===== src/rtl/packet_unpack.sv =====
// ---------------------------------------------------------------------------
// packet_unpack
//
// Receive-side counterpart of the packet filler. Accepts one 73-bit packet
// {valid, check[7:0], data[63:0]} per handshake, checks the parity of every
// data byte against its check bit, and replays the 8 data bytes one per
// handshake on a byte stream, byte 0 (data[7:0]) first. A saturating counter
// tracks how many valid packets carried at least one parity mismatch.
//
// Ports
//   clock          in   1   rising-edge clock
//   resetN         in   1   asynchronous active-low reset
//   pkt_in         in  73   packet {valid, check[7:0], data[63:0]}
//   pkt_in_valid   in   1   pkt_in is offered
//   pkt_in_ready   out  1   block can accept a packet (FSM in IDLE)
//   byte_out       out  8   current data byte (0 when idle)
//   byte_idx       out  3   index of byte_out within the packet
//   byte_last      out  1   byte_idx == 7 while a byte is offered
//   byte_err       out  1   byte_out parity disagrees with its check bit
//   byte_out_valid out  1   byte_out is offered
//   byte_out_ready in   1   consumer accepts byte_out
//   bad_pkt_cnt    out  8   saturating count of packets with parity errors
//   busy           out  1   FSM in SEND
//
// Build option
//   PACKET_UNPACK_DROP_BAD_EN  when defined, a valid packet with any parity
//                              mismatch is dropped whole (still counted) and
//                              byte_err is tied low. When undefined, bad
//                              packets are emitted with byte_err flagging the
//                              offending bytes.
// ---------------------------------------------------------------------------
module packet_unpack (
    input  logic        clock,
    input  logic        resetN,
    input  logic [72:0] pkt_in,
    input  logic        pkt_in_valid,
    output logic        pkt_in_ready,
    output logic [7:0]  byte_out,
    output logic [2:0]  byte_idx,
    output logic        byte_last,
    output logic        byte_err,
    output logic        byte_out_valid,
    input  logic        byte_out_ready,
    output logic [7:0]  bad_pkt_cnt,
    output logic        busy
);

    typedef enum logic {
        IDLE = 1'b0,
        SEND = 1'b1
    } state_t;

    state_t      state;
    state_t      state_nxt;

    logic [63:0] data_q;
    logic [2:0]  idx_q;
    logic [7:0]  cnt_q;

    logic        pkt_flag;
    logic [7:0]  pkt_check;
    logic [63:0] pkt_data;
    logic [7:0]  mismatch_in;
    logic        any_mismatch;

    logic        accept;
    logic        start_send;
    logic        count_bad;
    logic        handshake;
    logic        last_handshake;

    assign pkt_flag  = pkt_in[72];
    assign pkt_check = pkt_in[71:64];
    assign pkt_data  = pkt_in[63:0];

    // Per-byte parity compared against the matching check bit.
    always_comb begin
        mismatch_in = '0;
        for (int unsigned i = 0; i < 8; i++) begin
            mismatch_in[i] = (^pkt_data[8*i +: 8]) ^ pkt_check[i];
        end
    end

    assign any_mismatch = |mismatch_in;

    // Handshake terms are built from the state register directly rather
    // than from the ready/valid outputs so the FSM block never reads back
    // its own combinational outputs.
    assign accept         = pkt_in_valid && (state == IDLE);
    assign handshake      = byte_out_ready && (state == SEND);
    assign last_handshake = handshake && (idx_q == 3'd7);
    assign count_bad      = accept && pkt_flag && any_mismatch;

`ifdef PACKET_UNPACK_DROP_BAD_EN
    assign start_send = accept && pkt_flag && !any_mismatch;
`else
    assign start_send = accept && pkt_flag;
`endif

    // -----------------------------------------------------------------------
    // FSM state register
    // -----------------------------------------------------------------------
    always_ff @(posedge clock or negedge resetN) begin
        if (!resetN) begin
            state <= IDLE;
        end else begin
            state <= state_nxt;
        end
    end

    // -----------------------------------------------------------------------
    // FSM next state and handshake outputs
    // -----------------------------------------------------------------------
    always_comb begin
        state_nxt      = state;
        pkt_in_ready   = 1'b0;
        byte_out_valid = 1'b0;
        busy           = 1'b0;
        case (state)
            IDLE: begin
                pkt_in_ready = 1'b1;
                if (start_send) begin
                    state_nxt = SEND;
                end
            end
            SEND: begin
                byte_out_valid = 1'b1;
                busy           = 1'b1;
                if (last_handshake) begin
                    state_nxt = IDLE;
                end
            end
            default: begin
                state_nxt = IDLE;
            end
        endcase
    end

    // -----------------------------------------------------------------------
    // Packet holding registers and byte index
    // -----------------------------------------------------------------------
    always_ff @(posedge clock or negedge resetN) begin
        if (!resetN) begin
            data_q <= '0;
            idx_q  <= '0;
        end else if (accept) begin
            data_q <= pkt_data;
            idx_q  <= '0;
        end else if (handshake) begin
            // Wraps 7 -> 0 on the final handshake, leaving idx ready for
            // the next packet.
            idx_q <= idx_q + 3'd1;
        end
    end

    // -----------------------------------------------------------------------
    // Bad-packet counter, saturating at 255
    // -----------------------------------------------------------------------
    always_ff @(posedge clock or negedge resetN) begin
        if (!resetN) begin
            cnt_q <= '0;
        end else if (count_bad && (cnt_q != '1)) begin
            cnt_q <= cnt_q + 8'd1;
        end
    end

    assign bad_pkt_cnt = cnt_q;

    // -----------------------------------------------------------------------
    // Byte stream outputs; forced to zero outside SEND
    // -----------------------------------------------------------------------
    always_comb begin
        byte_out  = '0;
        byte_idx  = '0;
        byte_last = 1'b0;
        if (state == SEND) begin
            byte_out  = data_q[{idx_q, 3'b000} +: 8];
            byte_idx  = idx_q;
            byte_last = (idx_q == 3'd7);
        end
    end

`ifdef PACKET_UNPACK_DROP_BAD_EN
    // Bad packets never reach SEND, so no per-byte flag is kept.
    assign byte_err = 1'b0;
`else
    logic [7:0] mismatch_q;

    always_ff @(posedge clock or negedge resetN) begin
        if (!resetN) begin
            mismatch_q <= '0;
        end else if (accept) begin
            mismatch_q <= mismatch_in;
        end
    end

    assign byte_err = (state == SEND) && mismatch_q[idx_q];
`endif

endmodule


===== config.mk =====
export PLATFORM = asap7
export DESIGN_NAME = packet_unpack
export DESIGN_NICKNAME = d
export VERILOG_FILES = /design/src/rtl/packet_unpack.sv
export SDC_FILE = /design/constraint.sdc
export NUM_CORES = 1
export LEC_CHECK = 0
export BUFFER_PORTS_ARGS = -buffer_cell BUFx2_ASAP7_75t_R
export CAP_MARGIN = 20
export CORE_MARGIN = 1
export CORE_UTILIZATION = 33
export CORNER = TC
export DETAILED_ROUTE_END_ITERATION = 12
export SETUP_SLACK_MARGIN = 50.0
export SYNTH_ARGS = -nofsm -noshare
export SYNTH_HDL_FRONTEND = slang
export SYNTH_SLANG_ARGS = --single-unit

===== constraint.sdc =====
# times in ps, capacitances in fF
create_clock -name clock -period 330 [get_ports clock]
set_input_delay 16.5 -clock clock [delete_from_list [all_inputs] [get_ports clock]]
set_output_delay 16.5 -clock clock [all_outputs]
set_load 1 [all_outputs]

==> impl_metrics.tcl, run 1 <==
set metrics [dict create \
    status "finished, violations left" \
    violations "negative setup slack" \
    grt_pass1_wl_um 2840 \
    synth_cell_types 24 \
    hp-start "pkt_in[60]" \
    final-hold-violation-count 0 \
    synthesis.area_um2 74.3 \
    r2r_slack_ps 60 \
    clockRootBuffer "BUFx4" \
    powerDensity_nw_per_um2 17400 \
    instances_no_fill 924 \
    crit_path_start_kind "flop" \
    cts_max_path_buffers 2 \
    antennaDiodeCount 0 \
    max_stage_delay_ps 66 \
    critPathSlowestCell "DFFASRHQNx1" \
    yosys_warnings 1 \
    grt_usage_pct 7.78 \
    num-fill-cells 1154 \
    share_comb_of_total_power_pct 56.0 \
    maxSlewHeadroom_pct 65.0 \
    h-tree-depth 3 \
    grt_pass1_vias 5482 \
    synthCells 518 \
    worstPathArrival_ps 323 \
    hold_class "input pin to flop" \
    clkTransAtPathRegs_ps 26 \
    wl_m4_um 151 \
    rsz0062_at_grt "true" \
    timing.fmax_ghz 2.94 \
    yosysTopAreaCellShare_pct 42.9 \
    crit_fanout 10 \
    synth_top_area_cell "DFFASRHQNx1" \
    gp_congestion 0.537 \
    dr.pass1.iters 4 \
    clk_latency_ps 64 \
    seq_power_share_pct 33.6 \
    p_leak_nw 69.2 \
    m3WireLength_um 862 \
    worstMarginPinSlew_ps 112 \
    ir_drop_mv 4.16 \
    drc 0 \
    power.share.clock_pct 10.5 \
    routed_via_density 6.22 \
    drt_iter0_drc 160 \
    seq_area_frac_synth_pct 42.9 \
    p_sw_w 0.000640 \
    die_h_um 17.0 \
    cp_top_family "compound AO/OA/AOI/OAI gates" \
    finalPower_w 0.00173 \
    grt_overflow 0 \
    reg2regPathDepth 6 \
    ioPinCount 101 \
    path_class "flop to output pin" \
    hold_depth 4 \
    synth_commonest_cells "AO21x1 (90), DFFASRHQNx1 (84), INVx1 (50)" \
    layout-area-overhead-vs-synth_pct 34.0 \
    cp.required_ps 314 \
    r2r-start "bad_pkt_cnt[1]$_DFFE_PN0P_" \
    die_area_um2 289 \
    cts-buffers-inserted 9 \
    final_util_pct 44.8 \
    path_cells "BUFx3 -> BUFx16f -> NAND2x1 -> OA211x2 -> OR3x1 -> OA211x2 -> BUFx3" \
    cts_tree "done" \
    grt_max_degree 64 \
    setup_violations 8 \
    worstHoldEndpoint "data_q[60]$_DFFE_PN0P_" \
    avgSynthCellArea_um2 0.143 \
    swShare_pct 36.9 \
    max_cap_violations 0 \
    placement.io_buffers 100 \
    ys.flop_type "DFFASRHQNx1" \
    path_buf_inv 3 \
    yosysMostFrequentCell "AO21x1" \
    drive_gt1_share_pct 42.5 \
    wl_um 1820 \
    slew_viol_final 0 \
    dr_total_vias 5749 \
    timing.rr.end "bad_pkt_cnt[5]$_DFFE_PN0P_" \
    wl_m2_um 736 \
    fin_crit_sh_pct 103 \
    setup_slack_ps -9.85 \
    clkSinkCount 84 \
    dp_hpwl_um 1290 \
    dp.cells 788 \
    ys_ff_latch 84 \
    p_int_w 0.00109 \
    finClkSkew_ps 3.93 \
    layout.nets 887 \
    wire_per_inst_um 1.97 \
    chipWidth_um 17.0 \
    period_minus_slack_ps 340 \
    ant_nets 0 \
    ys_async_sr_fraction_pct 100 \
    cp-end-kind "output pin" \
    synthTopCellsByArea "DFFASRHQNx1 (43%), AO21x1 (11%), XNOR2x1 (6.6%)" \
    initial_core_util_pct 33.4 \
    rows 55 \
    core_area_um2 222 \
]
[worst max path at each step]
stage / from / end / slack [ps] / cells after the start
detailed placement: pkt_in[63] / bad_pkt_cnt[3]$_DFFE_PN0P_ / 31 / 9
global placement: pkt_in[63] / bad_pkt_cnt[3]$_DFFE_PN0P_ / 34 / 9
CTS: idx_q[1]$_DFFE_PN0P_ / byte_out[5] / -10 / 7
global route: idx_q[1]$_DFFE_PN0P_ / byte_out[5] / -18 / 7
floorplan: bad_pkt_cnt[0]$_DFFE_PN0P_ / bad_pkt_cnt[3]$_DFFE_PN0P_ / 55 / 6
finish: idx_q[1]$_DFFE_PN0P_ / byte_out[5] / -10 / 7
[kinds of logic (layout without fill, tap and decap cells)]
family	Yosys count	after routing	synth area share, %
buffers and inverters	85	298	6.38
xor gates and xnor gates	72	72	16.1
AOI/OAI and AO/OA	131	131	17.0
other	1	84	0.0589
and+or+nand+nor	145	145	17.6
DFF	84	84	42.9
[through the flow]
| stage | hold slack, ps | setup WS (ps) | setup TNS, ps | cell area (um2) |
|---|---|---|---|---|
| 6_report | 3.35 | -9.85 | -53.3 | 99.5 |
| 5_1_grt | 0.278 | -18.1 | -145 | 99.5 |
| 4_1_cts | 0.699 | -9.98 | -56.9 | 98.4 |
| 3_5_place_dp | 36.7 | 31.5 | 0 | 87.3 |
| 3_3_place_gp | 35.7 | 34.1 | 0 | 87.3 |
| 2_1_floorplan | -4.66 | 55.3 | 0 | 77.9 |
[worst min-delay path, stage by stage]
cell,delay [ps]
BUFx2,15
BUFx2,19
AND3x1,17
AO21x1,17
[cells in the final DEF, fill, tap and decap left out, drive strengths merged]
cell type,count
OA21,1
TIEHI,84
BUF,245
OA211,36
DFFASRHQN,84
NAND2,31
XOR2,17
AO22,1
OR5,2
OR3,18
OR4,6
INV,53
NOR3,1
AND2,6
AO21,90
NOR2,48
AND3,33
XNOR2,55
OAI21,3
[layer usage]
metal,up-vias,share of wire (%),GRT usage (%)
M3,346,47,15.0
M2,3171,41,19.1
M4,68,8.3,1.73
M7,-,0,0
M1,2164,-,-
M6,0,0,0
M5,0,3.6,2.44
[state kept, by name, summed over array words and instances (netlist names)]
register / count
data_q: 64
bad_pkt_cnt: 8
mismatch_q: 8
idx_q: 3
state: 1
[power by group through the flow]
stage	clock [W]	combinational (W)	sequential (W)
2_1_floorplan	0	0.000689	0.000574
3_3_place_gp	0	0.000844	0.000587
3_5_place_dp	0	0.000851	0.000588
4_1_cts	0.000184	0.000943	0.000581
5_1_grt	0.000193	0.00101	0.000590
6_report	0.000181	0.000970	0.000582
[repair_timing]
| item | CTS | global route |
|---|---|---|
| resized for setup | 32 | 9 |
| hold endpoints to repair | 89 | 4 |
| setup buffers | 2 | 3 |
| gates cloned | 5 | 0 |
| setup endpoints to repair | 12 | 14 |
| pin swaps | 9 | 14 |
| hold buffers | 107 | 4 |
[final cells by class]
| cell class | instances | area [um2] | area share (%) |
|---|---|---|---|
| Multi-Input combinational cell | 348 | 37.8 | 38.0 |
| Sequential cell | 84 | 31.8 | 32.0 |
| Timing Repair Buffer | 233 | 19.2 | 19.3 |
| Tie cell | 84 | 3.67 | 3.69 |
| Tap cell | 110 | 3.21 | 3.22 |
| Inverter | 50 | 2.23 | 2.24 |
| Clock buffer | 12 | 1.37 | 1.38 |
| Clock inverter | 3 | 0.248 | 0.249 |
Note: power is estimated with default switching activity, not from simulation.
==> run 2: changes to the inputs <==
CORE_ASPECT_RATIO = 1.2   (was default)
==> impl_metrics.tcl, run 2 (synthesis gave the netlist of run 1 again) <==
set metrics [dict create \
    drive_gt1_share_pct 42.1 \
    gp_congestion 0.536 \
    slew_viol_final 0 \
    wl_um 1800 \
    placement.io_buffers 100 \
    h-tree-depth 3 \
    ioPinCount 101 \
    wire_per_inst_um 1.93 \
    max_cap_violations 0 \
    r2r-start "state$_DFF_PN0_" \
    rsz0062_at_grt "true" \
    setup_slack_ps -7.27 \
    cp-end-kind "output pin" \
    chipWidth_um 15.7 \
    ir_drop_mv 4.45 \
    layout-area-overhead-vs-synth_pct 33.5 \
    layout_commonest_cell "BUFx2" \
    crit_path_start_kind "flop" \
    grt_pass1_vias 5433 \
    hold_class "input pin to flop" \
    hold_depth 4 \
    timing.fmax_ghz 2.97 \
    routed_via_density 6.24 \
    die_area_um2 289 \
    cts_max_path_buffers 2 \
    cp.required_ps 314 \
    powerDensity_nw_per_um2 17400 \
    dr.pass1.iters 4 \
    grt_overflow 0 \
    clk_latency_ps 64 \
    layout.nets 885 \
    finClkSkew_ps 3.83 \
    rows 60 \
    r2r_slack_ps 39 \
    p_leak_nw 67.8 \
    antennaDiodeCount 0 \
    core_area_um2 221 \
    violations "negative setup slack" \
    clkTransAtPathRegs_ps 25 \
    grt_usage_pct 7.53 \
    dp_slack_ps 29.4 \
    worstPathArrival_ps 321 \
    timing.rr.end "data_q[34]$_DFFE_PN0P_" \
    drc 0 \
    fin_crit_sh_pct 102 \
    initial_core_util_pct 33.6 \
    largest_register_ffs 64 \
    worstHoldEndpoint "data_q[56]$_DFFE_PN0P_" \
    drt_iter0_drc 127 \
    reg2regPathDepth 5 \
    finalPower_w 0.00172 \
    cts_tree "done" \
    crit_fanout 38 \
    worstMarginPinSlew_ps 165 \
    layout_common_cells "BUFx2 (202), AO21x1 (90), DFFASRHQNx1 (84), TIEHIx1 (84), INVx1 (48)" \
    clockRootBuffer "BUFx4" \
    final-hold-violation-count 0 \
    clkSinkCount 84 \
    final_util_pct 44.8 \
    path_class "flop to output pin" \
    dr_total_vias 5806 \
    ant_nets 0 \
    hp-start "pkt_in[56]" \
    dp_hpwl_um 1250 \
    regMostFlops "data_q" \
    status "finished, violations left" \
    grt_pass1_wl_um 2770 \
    cts-buffers-inserted 9 \
    setup_violations 8 \
    period_minus_slack_ps 337 \
    maxSlewHeadroom_pct 48.3 \
    die_h_um 18.4 \
    grt_max_degree 76 \
]
## run 2: cell types whose count changed in the layout (fill, tap and decap cells not counted), sizes merged
cell	change
BUF	-3
INV	-1
## run 2: critical path, cell delays in order (launching register included)
cell and delay [ps]:
DFFASRHQNx1 61, BUFx6f 26, BUFx16f 26, NAND2x1 15
OA211x2 37, AO21x1 23, OA211x2 33, BUFx3 20
## run 2: per-layer routing
| layer | share of wire [%] | track usage, % | vias up | routed length [um] |
|---|---|---|---|---|
| M1 | - | - | 2158 | - |
| M2 | 38 | 17.3 | 3213 | 677 |
| M3 | 48 | 14.6 | 362 | 862 |
| M4 | 8.6 | 1.87 | 73 | 154 |
| M5 | 5.6 | 3.23 | 0 | 100 |
| M6 | 0 | 0 | 0 | 0 |
| M7 | 0 | 0 | - | 0 |
## run 2: worst max-delay path by stage
stage,depth (start not counted),slack (ps),end,startpoint
floorplan,6,55,bad_pkt_cnt[3]$_DFFE_PN0P_,bad_pkt_cnt[0]$_DFFE_PN0P_
global placement,9,33,bad_pkt_cnt[3]$_DFFE_PN0P_,pkt_in[23]
detailed placement,9,29,bad_pkt_cnt[3]$_DFFE_PN0P_,pkt_in[16]
CTS,7,-1,byte_out[4],idx_q[1]$_DFFE_PN0P_
global route,7,-12,byte_out[1],idx_q[1]$_DFFE_PN0P_
finish,7,-7,byte_out[5],idx_q[1]$_DFFE_PN0P_
## run 2: cell type report
cell class / count / area [um2]
timing repair inverter: 1 / 0.0583
inverter: 50 / 2.23
timing repair buffer: 230 / 18.5
clock buffer: 12 / 1.50
tie: 84 / 3.67
fill: 1137 / 122
multi-input combinational: 348 / 37.7
sequential: 84 / 31.8
tap: 120 / 3.50
clock inverter: 1 / 0.0729
## run 2: repair_timing
item                                    4_1_cts  5_1_grt
pin swaps                                     5        1
hold buffers                                105        4
setup buffers                                 6        1
hold endpoints to repair                     99        7
endpoints found under the setup margin       12       26
cloned                                        5        1
resized for setup                            33        9
## run 2: where the power goes
part           switching (W)  leakage [nW]  internal [W]
registers          0.0000947          14.2      0.000487
clock network      0.0000978          2.00     0.0000858
logic               0.000441          51.5      0.000518
## run 2: stage by stage
stage / setup TNS [ps] / hold WS (ps) / cell area, um2 / std cells
final: -29.1 / 1.80 / 99.1 / 930
after global routing: -88.4 / 0.141 / 99.1 / 930
after CTS: -2.95 / 0.515 / 98.4 / 924
after detailed placement: 0 / 43.7 / 87.2 / 795
after global placement: 0 / 43.6 / 87.2 / 795
after floorplan: 0 / -4.66 / 77.9 / 601
==> run 3: changes to the inputs <==
CELL_PAD_IN_SITES_DETAIL_PLACEMENT = 1   (was default)
CELL_PAD_IN_SITES_GLOBAL_PLACEMENT = 2   (was default)
CTS_BUF_LIST = BUFx4_ASAP7_75t_R BUFx8_ASAP7_75t_R   (was default)
PLACE_DENSITY_LB_ADDON = 0.1   (was default)
==> impl_metrics.tcl, run 3 (synthesis gave the netlist of run 1 again) <==
set metrics [dict create \
    routed_via_density 6.06 \
    grt_usage_pct 8.36 \
    instances_no_fill 956 \
    antennaDiodeCount 0 \
    largest_register_ffs 64 \
    cts_max_path_buffers 2 \
    cp.required_ps 314 \
    core_area_um2 221 \
    worstMarginPinSlew_ps 162 \
    layout.nets 909 \
    crit_path_start_kind "flop" \
    crit_fanout 5 \
    h-tree-depth 3 \
    gp_congestion 0.530 \
    hold_class "input pin to flop" \
    drc 0 \
    placement.io_buffers 100 \
    grt_pass1_wl_um 3030 \
    grt_max_degree 76 \
    powerDensity_nw_per_um2 17100 \
    initial_core_util_pct 33.6 \
    tns_ps -37.3 \
    dp.cells 798 \
    final-hold-violation-count 0 \
    wl_um 1990 \
    cp-end-kind "output pin" \
    die_area_um2 289 \
    die_h_um 18.4 \
    path_class "flop to output pin" \
    num-fill-cells 1500 \
    finClkSkew_ps 3.85 \
    fin_crit_sh_pct 103 \
    rsz0062_at_grt "true" \
    drt_iter0_drc 127 \
    max_cap_violations 0 \
    timing.fmax_ghz 2.95 \
    cts_tree "done" \
    dr.pass1.iters 3 \
    violations "negative setup slack" \
    setup_violations 9 \
    reg2regPathDepth 6 \
    ioPinCount 101 \
    ir_drop_mv 5.01 \
    clkTransAtPathRegs_ps 25 \
    clockRootBuffer "BUFx4" \
    regMostFlops "data_q" \
    grt_pass1_vias 5648 \
    dp_hpwl_um 1380 \
    setup_slack_ps -8.86 \
    grt_overflow 0 \
    p_leak_nw 69.2 \
    dr_total_vias 5795 \
    ant_nets 0 \
    maxSlewHeadroom_pct 49.3 \
    hold_depth 4 \
    worstPathArrival_ps 322 \
    finalPower_w 0.00172 \
    slew_viol_final 0 \
    layout_common_cells "BUFx2 (219), AO21x1 (90), DFFASRHQNx1 (84), TIEHIx1 (84), INVx1 (48)" \
    clk_latency_ps 65 \
    layout-area-overhead-vs-synth_pct 35.4 \
    period_minus_slack_ps 339 \
    chipWidth_um 15.7 \
    cts-buffers-inserted 9 \
    status "finished, violations left" \
    rows 60 \
    wire_per_inst_um 2.08 \
    layout_commonest_cell "BUFx2" \
    drive_gt1_share_pct 43.8 \
    clkSinkCount 84 \
]
-- run 3: routing by layer --
metal	up-vias	global-route usage (%)	wire length (um)
M1	2205	-	-
M2	3292	20.9	880
M3	241	16.0	938
M4	57	1.87	103
M5	0	2.36	69
M6	0	0	0
M7	-	0	0
-- run 3: what timing repair did --
item / 4_1_cts / 5_1_grt
gates resized for setup: 32 / 5
hold buffers: 117 / 9
setup endpoints to repair: 13 / 13
pin swaps: 5 / 8
cloned: 6 / 1
endpoints found under the hold margin: 98 / 9
setup buffers: 9 / 1
-- run 3: area by class of cell --
cell class	instances	area [um2]	area share, %
Inverter	50	2.23	2.22
Timing Repair Buffer	255	20.3	20.1
Tap cell	120	3.50	3.48
Tie cell	84	3.67	3.65
Clock buffer	10	1.09	1.09
Sequential cell	84	31.8	31.7
Multi-Input combinational cell	348	37.7	37.4
Clock inverter	5	0.335	0.333
-- run 3: worst paths after layout --
check                                            from                          to  slack (ps)
hold / removal                             pkt_in[24]      data_q[24]$_DFFE_PN0P_           3
max in group asynchronous                      resetN  bad_pkt_cnt[3]$_DFFE_PN0P_         254
setup / recovery                 idx_q[1]$_DFFE_PN0P_                 byte_out[1]          -9
hold reg to reg            bad_pkt_cnt[7]$_DFFE_PN0P_  bad_pkt_cnt[7]$_DFFE_PN0P_          62
setup reg to reg           bad_pkt_cnt[2]$_DFFE_PN0P_  bad_pkt_cnt[3]$_DFFE_PN0P_          61
min in group asynchronous                      resetN  bad_pkt_cnt[4]$_DFFE_PN0P_           7
-- run 3: power by group --
| group | internal (W) | total [W] | switching, W |
|---|---|---|---|
| combinational | 0.000526 | 0.000979 | 0.000453 |
| clock | 0.0000643 | 0.000168 | 0.000104 |
| sequential | 0.000487 | 0.000577 | 0.0000905 |
| total | 0.00108 | 0.00172 | 0.000647 |
-- run 3: metrics by stage --
step,setup WS (ps),util (%),instance area (um2),hold slack [ps]
2_1_floorplan,55.3,-,77.9,-4.66
3_3_place_gp,28.3,39.6,87.6,43.4
3_5_place_dp,25.5,39.6,87.6,43.7
4_1_cts,-5.89,45.0,99.7,0.0344
5_1_grt,-18.7,45.4,101,-0.636
6_report,-8.86,45.4,101,2.83
-- run 3: critical path, stage by stage (launching register included) --
cell and delay (ps):
DFFASRHQNx1 63, BUFx3 29, BUFx12f 21, NAND2x1 9, OA211x2 36, OR3x1 35, OA211x2 40, BUFx3 20
